File: src/rtl/acc_cell_if.sv
// acc_cell_if: product stream in, ready/valid result out, plus window control.
interface acc_cell_if #(
    parameter int WORD_WDT = 16,
    parameter int LEN_WDT  = 8
);
    logic                clk_en;
    logic                acc_clr;
    logic [LEN_WDT-1:0]  acc_len;
    logic [WORD_WDT-1:0] acc_op;
    logic                acc_op_val;
    logic [WORD_WDT-1:0] acc_res;
    logic                acc_res_val;
    logic                acc_res_rdy;
    logic                acc_ovf_err;

    modport slave (
        input  clk_en, acc_clr, acc_len, acc_op, acc_op_val, acc_res_rdy,
        output acc_res, acc_res_val, acc_ovf_err
    );

    modport master (
        output clk_en, acc_clr, acc_len, acc_op, acc_op_val, acc_res_rdy,
        input  acc_res, acc_res_val, acc_ovf_err
    );
endinterface

File: src/rtl/acc_cell.sv
// acc_cell: sums acc_len consecutive valid products (saturating or wrapping) into one held result.
module acc_cell #(
    parameter int ACC_WORD_WDT = 16,
    parameter int ACC_FRAC_WDT = 8,
    parameter int ACC_SATUR    = 1,
    parameter int ACC_LEN_WDT  = 8
) (
    input  logic      clk,
    input  logic      rst,
    acc_cell_if.slave bus
);
    localparam int W = ACC_WORD_WDT;
    localparam logic [W-1:0] MAX_V = {1'b0, {(W-1){1'b1}}};
    localparam logic [W-1:0] MIN_V = {1'b1, {(W-1){1'b0}}};

    typedef enum logic {IDLE, ACC} state_t;

    state_t                 state_q;
    logic [ACC_LEN_WDT-1:0] cnt_q, len_q, len_d;
    logic [W-1:0]           acc_q, res_q, sum_d;
    logic [W:0]             sum_ext;
    logic                   res_val_q, ovf_q;
    logic                   last, done, pop;

    always_comb begin
        assert (ACC_FRAC_WDT < ACC_WORD_WDT);
        sum_ext = {acc_q[W-1], acc_q} + {bus.acc_op[W-1], bus.acc_op};
        sum_d   = (ACC_SATUR != 0 && sum_ext[W] != sum_ext[W-1]) ? (sum_ext[W] ? MIN_V : MAX_V)
                                                                 : sum_ext[W-1:0];
        len_d   = (state_q != IDLE) ? len_q
                : (bus.acc_len == '0) ? ACC_LEN_WDT'(1) : bus.acc_len;
        last    = cnt_q == len_d - ACC_LEN_WDT'(1);
        done    = bus.acc_op_val && last;
        pop     = res_val_q && bus.acc_res_rdy;
    end

    // A completing window overrides the pop; a full, unread register drops it.
    always_ff @(posedge clk or posedge rst) begin
        if (rst) begin
            state_q   <= IDLE;
            cnt_q     <= '0;
            len_q     <= ACC_LEN_WDT'(1);
            acc_q     <= '0;
            res_q     <= '0;
            res_val_q <= 1'b0;
            ovf_q     <= 1'b0;
        end else if (bus.clk_en) begin
            if (bus.acc_clr) begin
                state_q   <= IDLE;
                cnt_q     <= '0;
                acc_q     <= '0;
                res_val_q <= 1'b0;
                ovf_q     <= 1'b0;
            end else begin
                if (bus.acc_op_val) begin
                    len_q   <= len_d;
                    state_q <= last ? IDLE : ACC;
                    cnt_q   <= last ? '0 : cnt_q + ACC_LEN_WDT'(1);
                    acc_q   <= last ? '0 : sum_d;
                end
                if (done && res_val_q && !bus.acc_res_rdy) begin
                    ovf_q <= 1'b1;
                end else if (done) begin
                    res_q     <= sum_d;
                    res_val_q <= 1'b1;
                end else if (pop) begin
                    res_val_q <= 1'b0;
                end
            end
        end
    end

    assign bus.acc_res     = res_q;
    assign bus.acc_res_val = res_val_q;
    assign bus.acc_ovf_err = ovf_q;
endmodule

File: src/flat_wrapper.sv
// flat-port wrapper written by rule: the top's interface ports become plain ports
module acc_cell_flat 
#(
    parameter int ACC_WORD_WDT = 16,
    parameter int ACC_FRAC_WDT = 8,
    parameter int ACC_SATUR    = 1,
    parameter int ACC_LEN_WDT  = 8
)
  (clk, rst, bus_clk_en, bus_acc_clr, bus_acc_len, bus_acc_op, bus_acc_op_val, bus_acc_res_rdy, bus_acc_res, bus_acc_res_val, bus_acc_ovf_err);
  acc_cell_if #(.WORD_WDT(16), .LEN_WDT(8)) bus_i ();
  input  logic clk;
  input  logic rst;
  input wire logic [$bits(bus_i.clk_en)-1:0] bus_clk_en;
  input wire logic [$bits(bus_i.acc_clr)-1:0] bus_acc_clr;
  input wire logic [$bits(bus_i.acc_len)-1:0] bus_acc_len;
  input wire logic [$bits(bus_i.acc_op)-1:0] bus_acc_op;
  input wire logic [$bits(bus_i.acc_op_val)-1:0] bus_acc_op_val;
  input wire logic [$bits(bus_i.acc_res_rdy)-1:0] bus_acc_res_rdy;
  output wire logic [$bits(bus_i.acc_res)-1:0] bus_acc_res;
  output wire logic [$bits(bus_i.acc_res_val)-1:0] bus_acc_res_val;
  output wire logic [$bits(bus_i.acc_ovf_err)-1:0] bus_acc_ovf_err;
  assign bus_i.clk_en = bus_clk_en;
  assign bus_i.acc_clr = bus_acc_clr;
  assign bus_i.acc_len = bus_acc_len;
  assign bus_i.acc_op = bus_acc_op;
  assign bus_i.acc_op_val = bus_acc_op_val;
  assign bus_i.acc_res_rdy = bus_acc_res_rdy;
  assign bus_acc_res = bus_i.acc_res;
  assign bus_acc_res_val = bus_i.acc_res_val;
  assign bus_acc_ovf_err = bus_i.acc_ovf_err;
  acc_cell #(.ACC_WORD_WDT(ACC_WORD_WDT), .ACC_FRAC_WDT(ACC_FRAC_WDT), .ACC_SATUR(ACC_SATUR), .ACC_LEN_WDT(ACC_LEN_WDT)) u_core (.clk(clk), .rst(rst), .bus(bus_i));
endmodule
File: config.mk
export PLATFORM = ihp-sg13g2
export DESIGN_NAME = acc_cell_flat
export DESIGN_NICKNAME = d
export VERILOG_FILES = /design/src/rtl/acc_cell_if.sv /design/src/rtl/acc_cell.sv /design/src/flat_wrapper.sv
export SDC_FILE = /design/constraint.sdc
export NUM_CORES = 1
export LEC_CHECK = 0
export ABC_CLOCK_PERIOD_IN_PS = 2100
export BUFFER_PORTS_ARGS = -buffer_cell sg13g2_buf_2
export CAP_MARGIN = 20
export CORE_MARGIN = 17
export CORE_UTILIZATION = 52
export DETAILED_ROUTE_END_ITERATION = 10
export MAX_ROUTING_LAYER = Metal4
export PLACE_DENSITY = 0.84
export SYNTH_ARGS = -nofsm -noshare
export SYNTH_HDL_FRONTEND = slang
export SYNTH_SLANG_ARGS = --single-unit
File: constraint.sdc
create_clock -name clk -period 2.1 [get_ports clk]
set_clock_uncertainty 0.1 [all_clocks]
set_input_delay 0 -clock clk [delete_from_list [all_inputs] [get_ports clk]]
set_output_delay 0 -clock clk [all_outputs]
set_load 0.02 [all_outputs]
==> results of run 1 <==
-- cell usage after synthesis, types with 3 or more instances --
library cell,instances,area (sq um)
buf_1,21,152.4
nand3_1,11,99.79
nor2_1,36,261.3
a221oi_1,11,159.7
nand3b_1,3,38.10
o21ai_1,60,544.3
a21o_1,12,152.4
mux2_1,14,254.0
dfrbpq_1,51,2498
a21oi_1,25,226.8
xnor2_1,16,232.2
inv_1,30,163.3
and2_1,18,163.3
a22oi_1,23,249.5
nor2b_1,9,81.65
and4_1,5,72.58
nor3_1,15,136.1
buf_2,8,72.58
xor2_1,7,101.6
or2_1,9,81.65
nor4_1,6,65.32
nand2b_1,9,81.65
nand2_1,35,254.0
nand4_1,7,76.20
-- worst min-delay path by stage --
| stage | startpoint | end | depth (start not counted) | slack (ns) |
|---|---|---|---|---|
| after CTS | bus_acc_len[5] | u_core.len_q[0]$_DFFE_PP1P_ | 4 | 0.001 |
| after global placement | bus_acc_clr | u_core.bus.acc_ovf_err$_DFFE_PP0P_ | 2 | 0.06 |
| final | bus_acc_len[5] | u_core.len_q[5]$_DFFE_PP0P_ | 4 | 0.03 |
| after floorplan | bus_acc_clr | u_core.bus.acc_ovf_err$_DFFE_PP0P_ | 1 | -0.03 |
| after detailed placement | bus_acc_clr | u_core.bus.acc_ovf_err$_DFFE_PP0P_ | 2 | 0.06 |
| after global routing | bus_acc_len[5] | u_core.len_q[5]$_DFFE_PP0P_ | 4 | 0.02 |
-- cell families (layout without fill, tap and decap cells) --
logic type | after synthesis | count (layout)
AO/OA/AOI/OAI | 133 | 133
AND/OR/NAND/NOR | 167 | 167
buffers and inverters | 62 | 163
flip-flops | 51 | 51
XOR/XNOR | 23 | 23
multiplexers | 15 | 15
-- what timing repair did --
item,4_1_cts,5_1_grt
resized for setup,1,13
pin swaps,3,10
hold endpoints to repair,17,1
cloned,0,0
hold buffers,14,2
endpoints found under the setup margin,20,38
setup buffers,2,18
-- power groups by stage --
stage                     clock (W)  combinational [W]  sequential (W)
after CTS                  0.000395           0.000536         0.00149
after floorplan                   0           0.000393         0.00149
final                      0.000388           0.000568         0.00149
after global placement            0           0.000495         0.00150
after detailed placement          0           0.000514         0.00150
after global routing       0.000431           0.000624         0.00150
-- registers in the layout, summed over array words and instances, names as in the netlist --
register and flops:
u_core.acc_q 16, u_core.bus.acc_res_val 1, u_core.bus.acc_res 16, u_core.cnt_q 8, u_core.state_q 1, u_core.bus.acc_ovf_err 1, u_core.len_q 8
-- tightest hold or removal path, cell delays in order --
cell and delay (ns):
buf_2 0.07, nor2b_1 0.07, a21oi_1 0.11, o21ai_1 0.07
-- through the flow --
stage / instances / hold WS, ns
6_report: 552 / 0.02807
5_1_grt: 552 / 0.02064
4_1_cts: 532 / 0.001400
3_5_place_dp: 502 / 0.06322
3_3_place_gp: 502 / 0.05847
2_1_floorplan: 451 / -0.02785
-- per-layer routing --
metal | share of wire, % | vias up | track usage, %
Metal5 | 0 | - | -
Metal4 | 4.8 | 0 | 0.1095
Metal3 | 42 | 134 | 11.94
Metal2 | 54 | 1696 | 22.00
Metal1 | - | 1814 | -
-- layout make-up --
cell class              count  area (sq um)  share of cell area (%)
clock buffers               9         130.6                   1.746
clock inverters             5         27.22                  0.3637
inverters                  30         163.3                   2.182
multi-input cells         338          3504                   46.82
flip-flops and latches     51          2502                   33.44
repair buffers            119          1156                   15.45
==> flow_summary.ini, run 1 <==
[placement]
io_buffer_count = 47
postPlaceCellArea_sq_um = 6851
dpl.hpwl_mm = 9.761
place_congestion = 0.5882
place_ws_ns = -0.07635

[power]
leakage_nw = 311.0
p_int_w = 0.001839
clock_power_share_pct = 15.9
p_switching_w = 0.0006065
power_switching_share_pct = 24.80
p_seq_share_pct = 60.9
power_density_nw_per_um2 = 326.8
finalPower_w = 0.002446
share_comb_of_total_power_pct = 23.2
ir_drop_mv = 5.125

[sta]
setup-violations-final = 0
slew_viol_final = 0
tns_ns = 0
hold_viol = 0
fmax_mhz = 487.4
rsz0062_at_grt = yes
fin_crit_sh_pct = 97.69
drv_fanout = 0
period_minus_slack_ns = 2.052
tightest_slew_ns = 0.3115
maxSlewHeadroom_pct = 87.58
setup_ws_ns = 0.04850

[routing]
remaining_drc_errors = 0
wl_metal4_microns = 634
drt_iter0_drc = 300
routed_wl_mm = 13.30
via_count = 3644
metal2_length_mm = 7.131
wl_metal3_mm = 5.534
firstDrtPassIters = 4
ant_nets = 0
drt-vias-per-instance = 6.601
avgRoutedWirePerCell_microns = 24.09

[critical_path]
worstPathCellList = and2_1 -> o21ai_1 -> a221oi_1 -> buf_2 -> o21ai_1 -> o21ai_1 -> o21ai_1 -> buf_1 -> nor3_1 -> o21ai_1 -> a21o_1
crit_cells = 11
worst_r2r_startpoint = u_core.acc_q[5]$_DFFE_PP0P_
ff2ff_path_depth = 11
cp_slowest_cell = nor3_1
cp_common_cell = o21ai_1
setup.worst_path.end_class = register
path_class = register to register
critical_path.top_delay_family = compound AO/OA/AOI/OAI gates
critPathBufInv = 2
crit_fanout = 4
worstSetupStartpoint = u_core.acc_q[5]$_DFFE_PP0P_
r2r_setup_slack_ns = 0.05
cpPeakStageDelay_ns = 0.27
cp.arrival_ns = 2.08
cp-start-kind = register
required_ns = 2.13
cp-endpoint = u_core.acc_q[15]$_DFFE_PP0P_
worstReg2RegEnd = u_core.acc_q[15]$_DFFE_PP0P_

[cts]
clock_path_buffers = 2
root_buffer = buf_4
cts_tree = built
cts_made_buffers = 9
cts_max_level = 3
clock_latency_ns = 0.24
clock-sinks = 51
clkTransAtPathRegs_ns = 0.05

[cells_and_area]
drive_above_1_share_pct = 14.67
diodes = 0
final_area_sq_um = 7483
n_fill_cell = 580
area_delta_synth_final_pct = 16.76
final_common_cell = o21ai_1
layout_common_cells = 60 x o21ai_1, 56 x buf_2, 49 x dfrbpq_1, 42 x buf_1
fin_util_pct = 64.04
fin_nets = 579

[grt]
grt_max_degree = 9
first_global_vias = 3377
antenna_found_initial = 0
grt_pass1_wl_mm = 20.53
overflow = 0
grt_use_total_pct = 11.41

[logic_synthesis]
ys_seq_area_share_pct = 38.99
synth_mux_area_share_pct = 4.559
yosys_warnings = 1
synthXorXnorAreaFrac_pct = 5.210
ys_ff_latch = 51
synth_cells = 451
synth_ff_type = dfrbpq_1
synth_cell_types = 30
synth_comb_area_leader = simple AND/OR/NAND/NOR gates
syn_area_sq_um = 6408
synth-simple-area-share_pct = 23.11
synth.net_count = 481
syn-mean-instance-area_sq_um = 14.21
synth_compound_gate_area_share_pct = 21.25

[die]
die_w_microns = 145.0
die_h_microns = 145.0
die-area_sq_um = 21030
taps = 0
start_util_pct = 54.84
core_sq_um = 11680
num_rows = 28
io_pins = 48

[run_status]
status = complete, no violations

[hold_path]
hp-class = input port to register

[flow_run]
drv_cap = 0
Note: power is estimated with default switching activity, not from simulation.
==> run 2, diff against run 1 <==
--- a/config.mk
+++ b/config.mk
@@ -5,7 +5,7 @@
 export SDC_FILE = /design/constraint.sdc
 export NUM_CORES = 1
 export LEC_CHECK = 0
-export ABC_CLOCK_PERIOD_IN_PS = 2100
+export ABC_CLOCK_PERIOD_IN_PS = 1900
 export BUFFER_PORTS_ARGS = -buffer_cell sg13g2_buf_2
 export CAP_MARGIN = 20
 export CORE_MARGIN = 17
==> constraint.sdc (replaced) <==
create_clock -name clk -period 1.9 [get_ports clk]
set_clock_uncertainty 0.1 [all_clocks]
set_input_delay 0 -clock clk [delete_from_list [all_inputs] [get_ports clk]]
set_output_delay 0 -clock clk [all_outputs]
set_load 0.02 [all_outputs]
==> run 2 against run 1 <==
  * The flow now finishes with violations (setup timing)
  * Setup slack got worse by 0.14 ns
  * Final area rose by 3.8%
  * Via count rose by 5.2%
  * Critical path type unchanged
  * Critical endpoint is now u_core.acc_q[4]$_DFFE_PP0P_
==> flow_summary.ini, run 2 (synthesis results as in run 1) <==
[run_status]
status = finished, violations left
violations = setup timing

[routing]
drt_iter0_drc = 355
avgRoutedWirePerCell_microns = 24.14
metal2_length_mm = 7.103
firstDrtPassIters = 5
routed_wl_mm = 13.85
wl_metal3_mm = 5.619
drt-vias-per-instance = 6.679
top_layer_used = Metal4
remaining_drc_errors = 0
ant_nets = 0
wl_metal4_mm = 1.131
via_count = 3834

[power]
finalPower_w = 0.002751
ir_drop_mv = 4.285
power_density_nw_per_um2 = 354.3
leakage_nw = 297.7

[cells_and_area]
layout_common_cells = 63 x buf_2, 60 x o21ai_1, 54 x buf_1, 48 x dfrbpq_1, 35 x inv_1
diodes = 0
final_common_cell = buf_2
seq_area_sq_um = 2504
fin_nets = 601
multi_input_area_sq_um = 3529
area_delta_synth_final_pct = 21.18
n_fill_cell = 574
drive_above_1_share_pct = 17.77

[grt]
grt_max_degree = 9
grt_pass1_wl_mm = 21.61
grt_use_total_pct = 12.01
overflow = 0
first_global_vias = 3594
antenna_found_initial = 0

[die]
core_sq_um = 11680
die_w_microns = 145.0
start_util_pct = 54.84
taps = 0
num_rows = 28
die-area_sq_um = 21030
io_pins = 48
die_h_microns = 145.0

[critical_path]
cp.arrival_ns = 1.99
ff2ff_path_depth = 14
crit_fanout = 8
r2r_setup_slack_ns = -0.09
worstReg2RegEnd = u_core.acc_q[4]$_DFFE_PP0P_
cpPeakStageDelay_ns = 0.21
cp_slowest_cell = o21ai_1
worst_r2r_startpoint = u_core.acc_q[1]$_DFFE_PP0P_
required_ns = 1.90
cp_common_cell = o21ai_1
setup.worst_path.end_class = register
worstPathCellList = or2_1 -> a221oi_1 -> buf_2 -> o21ai_1 -> a21oi_2 -> o21ai_1 -> o21ai_1 -> buf_1 -> buf_8 -> nor4_2 -> buf_2 -> buf_8 -> a21oi_1 -> o21ai_1
cp-start-kind = register
path_class = register to register

[sta]
maxSlewHeadroom_pct = 87.37
setup_ws_ns = -0.08996
tightest_slew_ns = 0.3166
setup-violations-final = 23
fin_crit_sh_pct = 104.7
slew_viol_final = 0
period_minus_slack_ns = 1.990
rsz0062_at_grt = yes
hold_viol = 0
drv_fanout = 0
tns_ns = -1.291
fmax_mhz = 502.5

[cts]
root_buffer = buf_4
clock_path_buffers = 2
cts_max_level = 3
cts_tree = built
clkTransAtPathRegs_ns = 0.05
clock_latency_ns = 0.24
cts_made_buffers = 9
clock-sinks = 51

[hold_path]
min_from = bus_acc_op[3]
hold_path_end = u_core.bus.acc_res[3]$_DFFE_PP0P_
hold_depth = 5
hp-class = input port to register

[placement]
dpl.hpwl_mm = 10.24
place_congestion = 0.5989
io_buffer_count = 47

[flow_run]
drv_cap = 0
run 2: area by class of cell:
class / count / share of cell area (%)
multi-input combinational: 338 / 45.44
sequential: 51 / 32.24
inverter: 30 / 2.103
clock inverter: 5 / 0.3505
clock buffer: 9 / 1.682
timing repair buffer: 141 / 18.18
run 2: per-stage QoR:
stage	hold slack [ns]	instance area, sq um	utilization [%]	instances	setup slack, ns
final	0.01386	7766	66.46	574	-0.08996
after global routing	0.006568	7766	66.46	574	-0.2200
after CTS	0.004973	7524	64.39	558	-0.01285
after detailed placement	0.05992	7078	60.57	525	-0.1671
after global placement	0.05601	7078	60.57	525	-0.05280
after floorplan	-0.02785	6408	-	451	0.09501
run 2: metal layers:
metal	global-route usage, %	vias up
Metal1	-	1865
Metal3	12.30	239
Metal4	0.4816	0
Metal5	-	-
Metal2	23.14	1730
run 2: worst max path at each step:
stage | startpoint | end | slack [ns] | cells past startpoint
floorplan | u_core.state_q$_DFFE_PP0P_ | u_core.bus.acc_res[14]$_DFFE_PP0P_ | 0.1 | 13
global placement | u_core.state_q$_DFFE_PP0P_ | u_core.bus.acc_res[1]$_DFFE_PP0P_ | -0.05 | 11
detailed placement | u_core.state_q$_DFFE_PP0P_ | u_core.bus.acc_res[0]$_DFFE_PP0P_ | -0.17 | 11
CTS | u_core.state_q$_DFFE_PP0P_ | u_core.cnt_q[1]$_DFFE_PP0P_ | -0.01 | 12
global route | u_core.acc_q[1]$_DFFE_PP0P_ | u_core.acc_q[11]$_DFFE_PP0P_ | -0.22 | 14
finish | u_core.acc_q[1]$_DFFE_PP0P_ | u_core.acc_q[4]$_DFFE_PP0P_ | -0.09 | 14
run 2: timing repair:
item	4_1_cts	5_1_grt
pin swaps	4	37
setup endpoints to repair	37	39
setup buffers	6	19
resized for setup	6	24
endpoints found under the hold margin	15	0
hold buffers	13	0
run 2: report_power, final:
part / switching, W / internal (W) / total [W]
registers: 0.0000694 / 0.00157 / 0.00164
logic: 0.000371 / 0.000312 / 0.000683
clock network: 0.000243 / 0.000183 / 0.000426
run 2: worst max-delay path, delay by kind of cell, from the launching register on:
family,cells,cell delay (ns)
AO/OA/AOI/OAI,7,0.76
AND/OR/NAND/NOR,2,0.23
flip-flops,1,0.20
buffers and inverters,5,0.56
==> run 3, diff against run 2 <==
--- a/config.mk
+++ b/config.mk
@@ -5,6 +5,7 @@
 export SDC_FILE = /design/constraint.sdc
 export NUM_CORES = 1
 export LEC_CHECK = 0
+export ABC_AREA = 1
 export ABC_CLOCK_PERIOD_IN_PS = 1900
 export BUFFER_PORTS_ARGS = -buffer_cell sg13g2_buf_2
 export CAP_MARGIN = 20
@@ -12,7 +13,7 @@
 export CORE_UTILIZATION = 52
 export DETAILED_ROUTE_END_ITERATION = 10
 export MAX_ROUTING_LAYER = Metal4
-export PLACE_DENSITY = 0.84
+export PLACE_DENSITY = 0.85
 export SYNTH_ARGS = -nofsm -noshare
 export SYNTH_HDL_FRONTEND = slang
 export SYNTH_SLANG_ARGS = --single-unit
==> run 3 against run 2 <==
  * The flow still finishes with violations (setup timing)
  * Clock power up 2%
  * Via count down 9.4%
  * Combinational power is 14% higher
  * Sequential share of layout area is 0.99 points higher
  * Sequential power is essentially flat
  * Hold slack gained 0.036 ns
  * Register-to-register slack worse by 0.32 ns
  * Critical path depth up 8
  * Flip-flop and latch count unchanged
  * Highest routed layer unchanged
==> flow_summary.ini, run 3 <==
[logic_synthesis]
syn-mean-instance-area_sq_um = 13.78
synth_cells = 423
synth-simple-area-share_pct = 33.90
synthXorXnorAreaFrac_pct = 7.970
synth_cell_types = 31
ys_ff_latch = 51
yosys-top-cells-area = dfrbpq_1 43%, nand2_1 19%, nand2_2 5.2%
synth_comb_area_leader = simple AND/OR/NAND/NOR gates
synth_ff_type = dfrbpq_1
syn_area_sq_um = 5828
yosysMostFrequentCell = nand2_1
ys_seq_area_share_pct = 42.87
yosys_warnings = 1
synth.top_cell.area_share_pct = 42.87
synth.net_count = 453
synth_largest_area_cell = dfrbpq_1
synth_commonest_cells = 154 x nand2_1, 51 x dfrbpq_1, 33 x inv_1
synth_mux_area_share_pct = 0.6227
synth_compound_gate_area_share_pct = 8.155

[die]
start_util_pct = 54.32
num_rows = 27
die-area_sq_um = 19560
die_h_microns = 139.9
core_sq_um = 10730
io_pins = 48
die_w_microns = 139.9
taps = 0

[sta]
slew_viol_final = 0
fin_crit_sh_pct = 121.4
rsz0062_at_grt = yes
setup_ws_ns = -0.4065
setup-violations-final = 34
tightest_slew_ns = 0.3251
hold_viol = 0
maxSlewHeadroom_pct = 87.04
drv_fanout = 0
fmax_mhz = 433.6
period_minus_slack_ns = 2.306
hold_ws_ns = 0.04967

[routing]
routed_wl_mm = 13.54
avgRoutedWirePerCell_microns = 22.64
remaining_drc_errors = 0
via_count = 3472
ant_nets = 0
firstDrtPassIters = 5
drt_iter0_drc = 364
drt-vias-per-instance = 5.806

[power]
power_density_nw_per_um2 = 380.9
leakage_nw = 259.5
ir_drop_mv = 4.028

[cells_and_area]
layout_common_cells = 109 x nand2_1, 98 x buf_1, 73 x nand2_2, 56 x buf_2, 49 x dfrbpq_1
diodes = 0
final-instance-count-excl-fill = 598
final_common_cell = nand2_1
drive_above_1_share_pct = 26.09
fin_nets = 625
area_delta_synth_final_pct = 29.17
final_area_sq_um = 7528

[grt]
grt_pass1_wl_mm = 21.87
first_global_vias = 3458
antenna_found_initial = 0
grt_use_total_pct = 13.66
grt_max_degree = 9
overflow = 0

[run_status]
violations = setup timing
status = finished, violations left

[hold_path]
min_from = bus_acc_len[1]
hp-class = input port to register
hold_path_end = u_core.len_q[1]$_DFFE_PP0P_
hold_depth = 6

[critical_path]
required_ns = 1.93
cp.arrival_ns = 2.33
worstReg2RegEnd = u_core.bus.acc_res[1]$_DFFE_PP0P_
r2r_setup_slack_ns = -0.41
ff2ff_path_depth = 22
cp-start-kind = register
crit_fanout = 6
path_class = register to register
worstSetupStartpoint = u_core.acc_q[0]$_DFFE_PP0P_
setup.worst_path.end_class = register
worst_r2r_startpoint = u_core.acc_q[0]$_DFFE_PP0P_

[cts]
cts_max_level = 3
clock_latency_ns = 0.24
clkTransAtPathRegs_ns = 0.05
cts_tree = built
root_buffer = buf_4
clock_path_buffers = 2
cts_made_buffers = 9
clock-sinks = 51

[placement]
dpl.hpwl_mm = 8.598
postPlaceCellArea_sq_um = 6516
dp.cells = 508
io_buffer_count = 47
place_ws_ns = -0.2694
place_congestion = 0.6260

[flow_run]
drv_cap = 0
==> run 3: kinds of logic after synthesis <==
family / count (synthesis)
multiplexers: 2
buffers and inverters: 47
AO/OA/AOI/OAI: 50
XOR/XNOR: 32
flip-flops: 51
AND/OR/NAND/NOR: 241
==> run 3: metrics by stage <==
stage	power [W]	TNS, ns	util [%]
after floorplan	0.002090	0	-
after global placement	0.002217	-1.526	60.73
after detailed placement	0.002247	-7.257	60.73
after CTS	0.002791	-5.939	69.34
after global routing	0.003006	-19.28	70.17
final	0.002867	-11.80	70.17
==> run 3: repair_timing <==
action                                 CTS  global route
gates resized for setup                 20            33
pin swaps                               15            14
setup buffers                           68             5
hold buffers                            13             0
setup endpoints to repair               32            43
endpoints found under the hold margin   14             0
==> run 3: worst max path at each step <==
stage / to / slack (ns) / cells after the start
global route: u_core.bus.acc_res[1]$_DFFE_PP0P_ / -0.58 / 22
detailed placement: u_core.acc_q[14]$_DFFE_PP0P_ / -0.27 / 21
global placement: u_core.acc_q[8]$_DFFE_PP0P_ / -0.07 / 23
floorplan: u_core.bus.acc_res[8]$_DFFE_PP0P_ / 0.006 / 22
finish: u_core.bus.acc_res[1]$_DFFE_PP0P_ / -0.41 / 22
CTS: u_core.acc_q[10]$_DFFE_PP0P_ / -0.21 / 21
==> run 3: area by class of cell <==
class / count / area, sq um
clock buffer: 9 / 130.6
clock inverter: 5 / 27.22
fill: 479 / 3201
inverter: 36 / 208.7
multi-input combinational: 325 / 3119
sequential: 51 / 2502
timing repair buffer: 172 / 1540
==> run 3: per-layer routing <==
metal | up-vias | track usage [%] | wire, microns
Metal4 | 0 | 1.616 | 1478
Metal1 | 1702 | - | -
Metal2 | 1561 | 27.00 | 7032
Metal5 | - | - | 0
Metal3 | 209 | 12.67 | 5027
==> run 3: worst max-delay path: stages (launching register included) <==
cell and delay [ns]:
dfrbpq_2 0.20, nand2_2 0.06, o21ai_1 0.12, nand2_1 0.09
nand2_2 0.05, nand2_2 0.05, nand2_2 0.04, nand3_1 0.13
nand2_2 0.07, nand3_1 0.10, nand2_1 0.07, nand3_1 0.09
nand2_1 0.07, nand3_1 0.14, nand2b_2 0.07, nand3_1 0.15
nand2b_2 0.06, nand4_1 0.15, buf_2 0.13, buf_8 0.09
nand2_2 0.05, nand2_2 0.05, nand2_2 0.03
==> run 3: where the power goes <==
group,internal [W],switching (W)
clock,0.000183,0.000252
sequential,0.00159,0.0000564
combinational,0.000348,0.000433
total,0.00212,0.000742
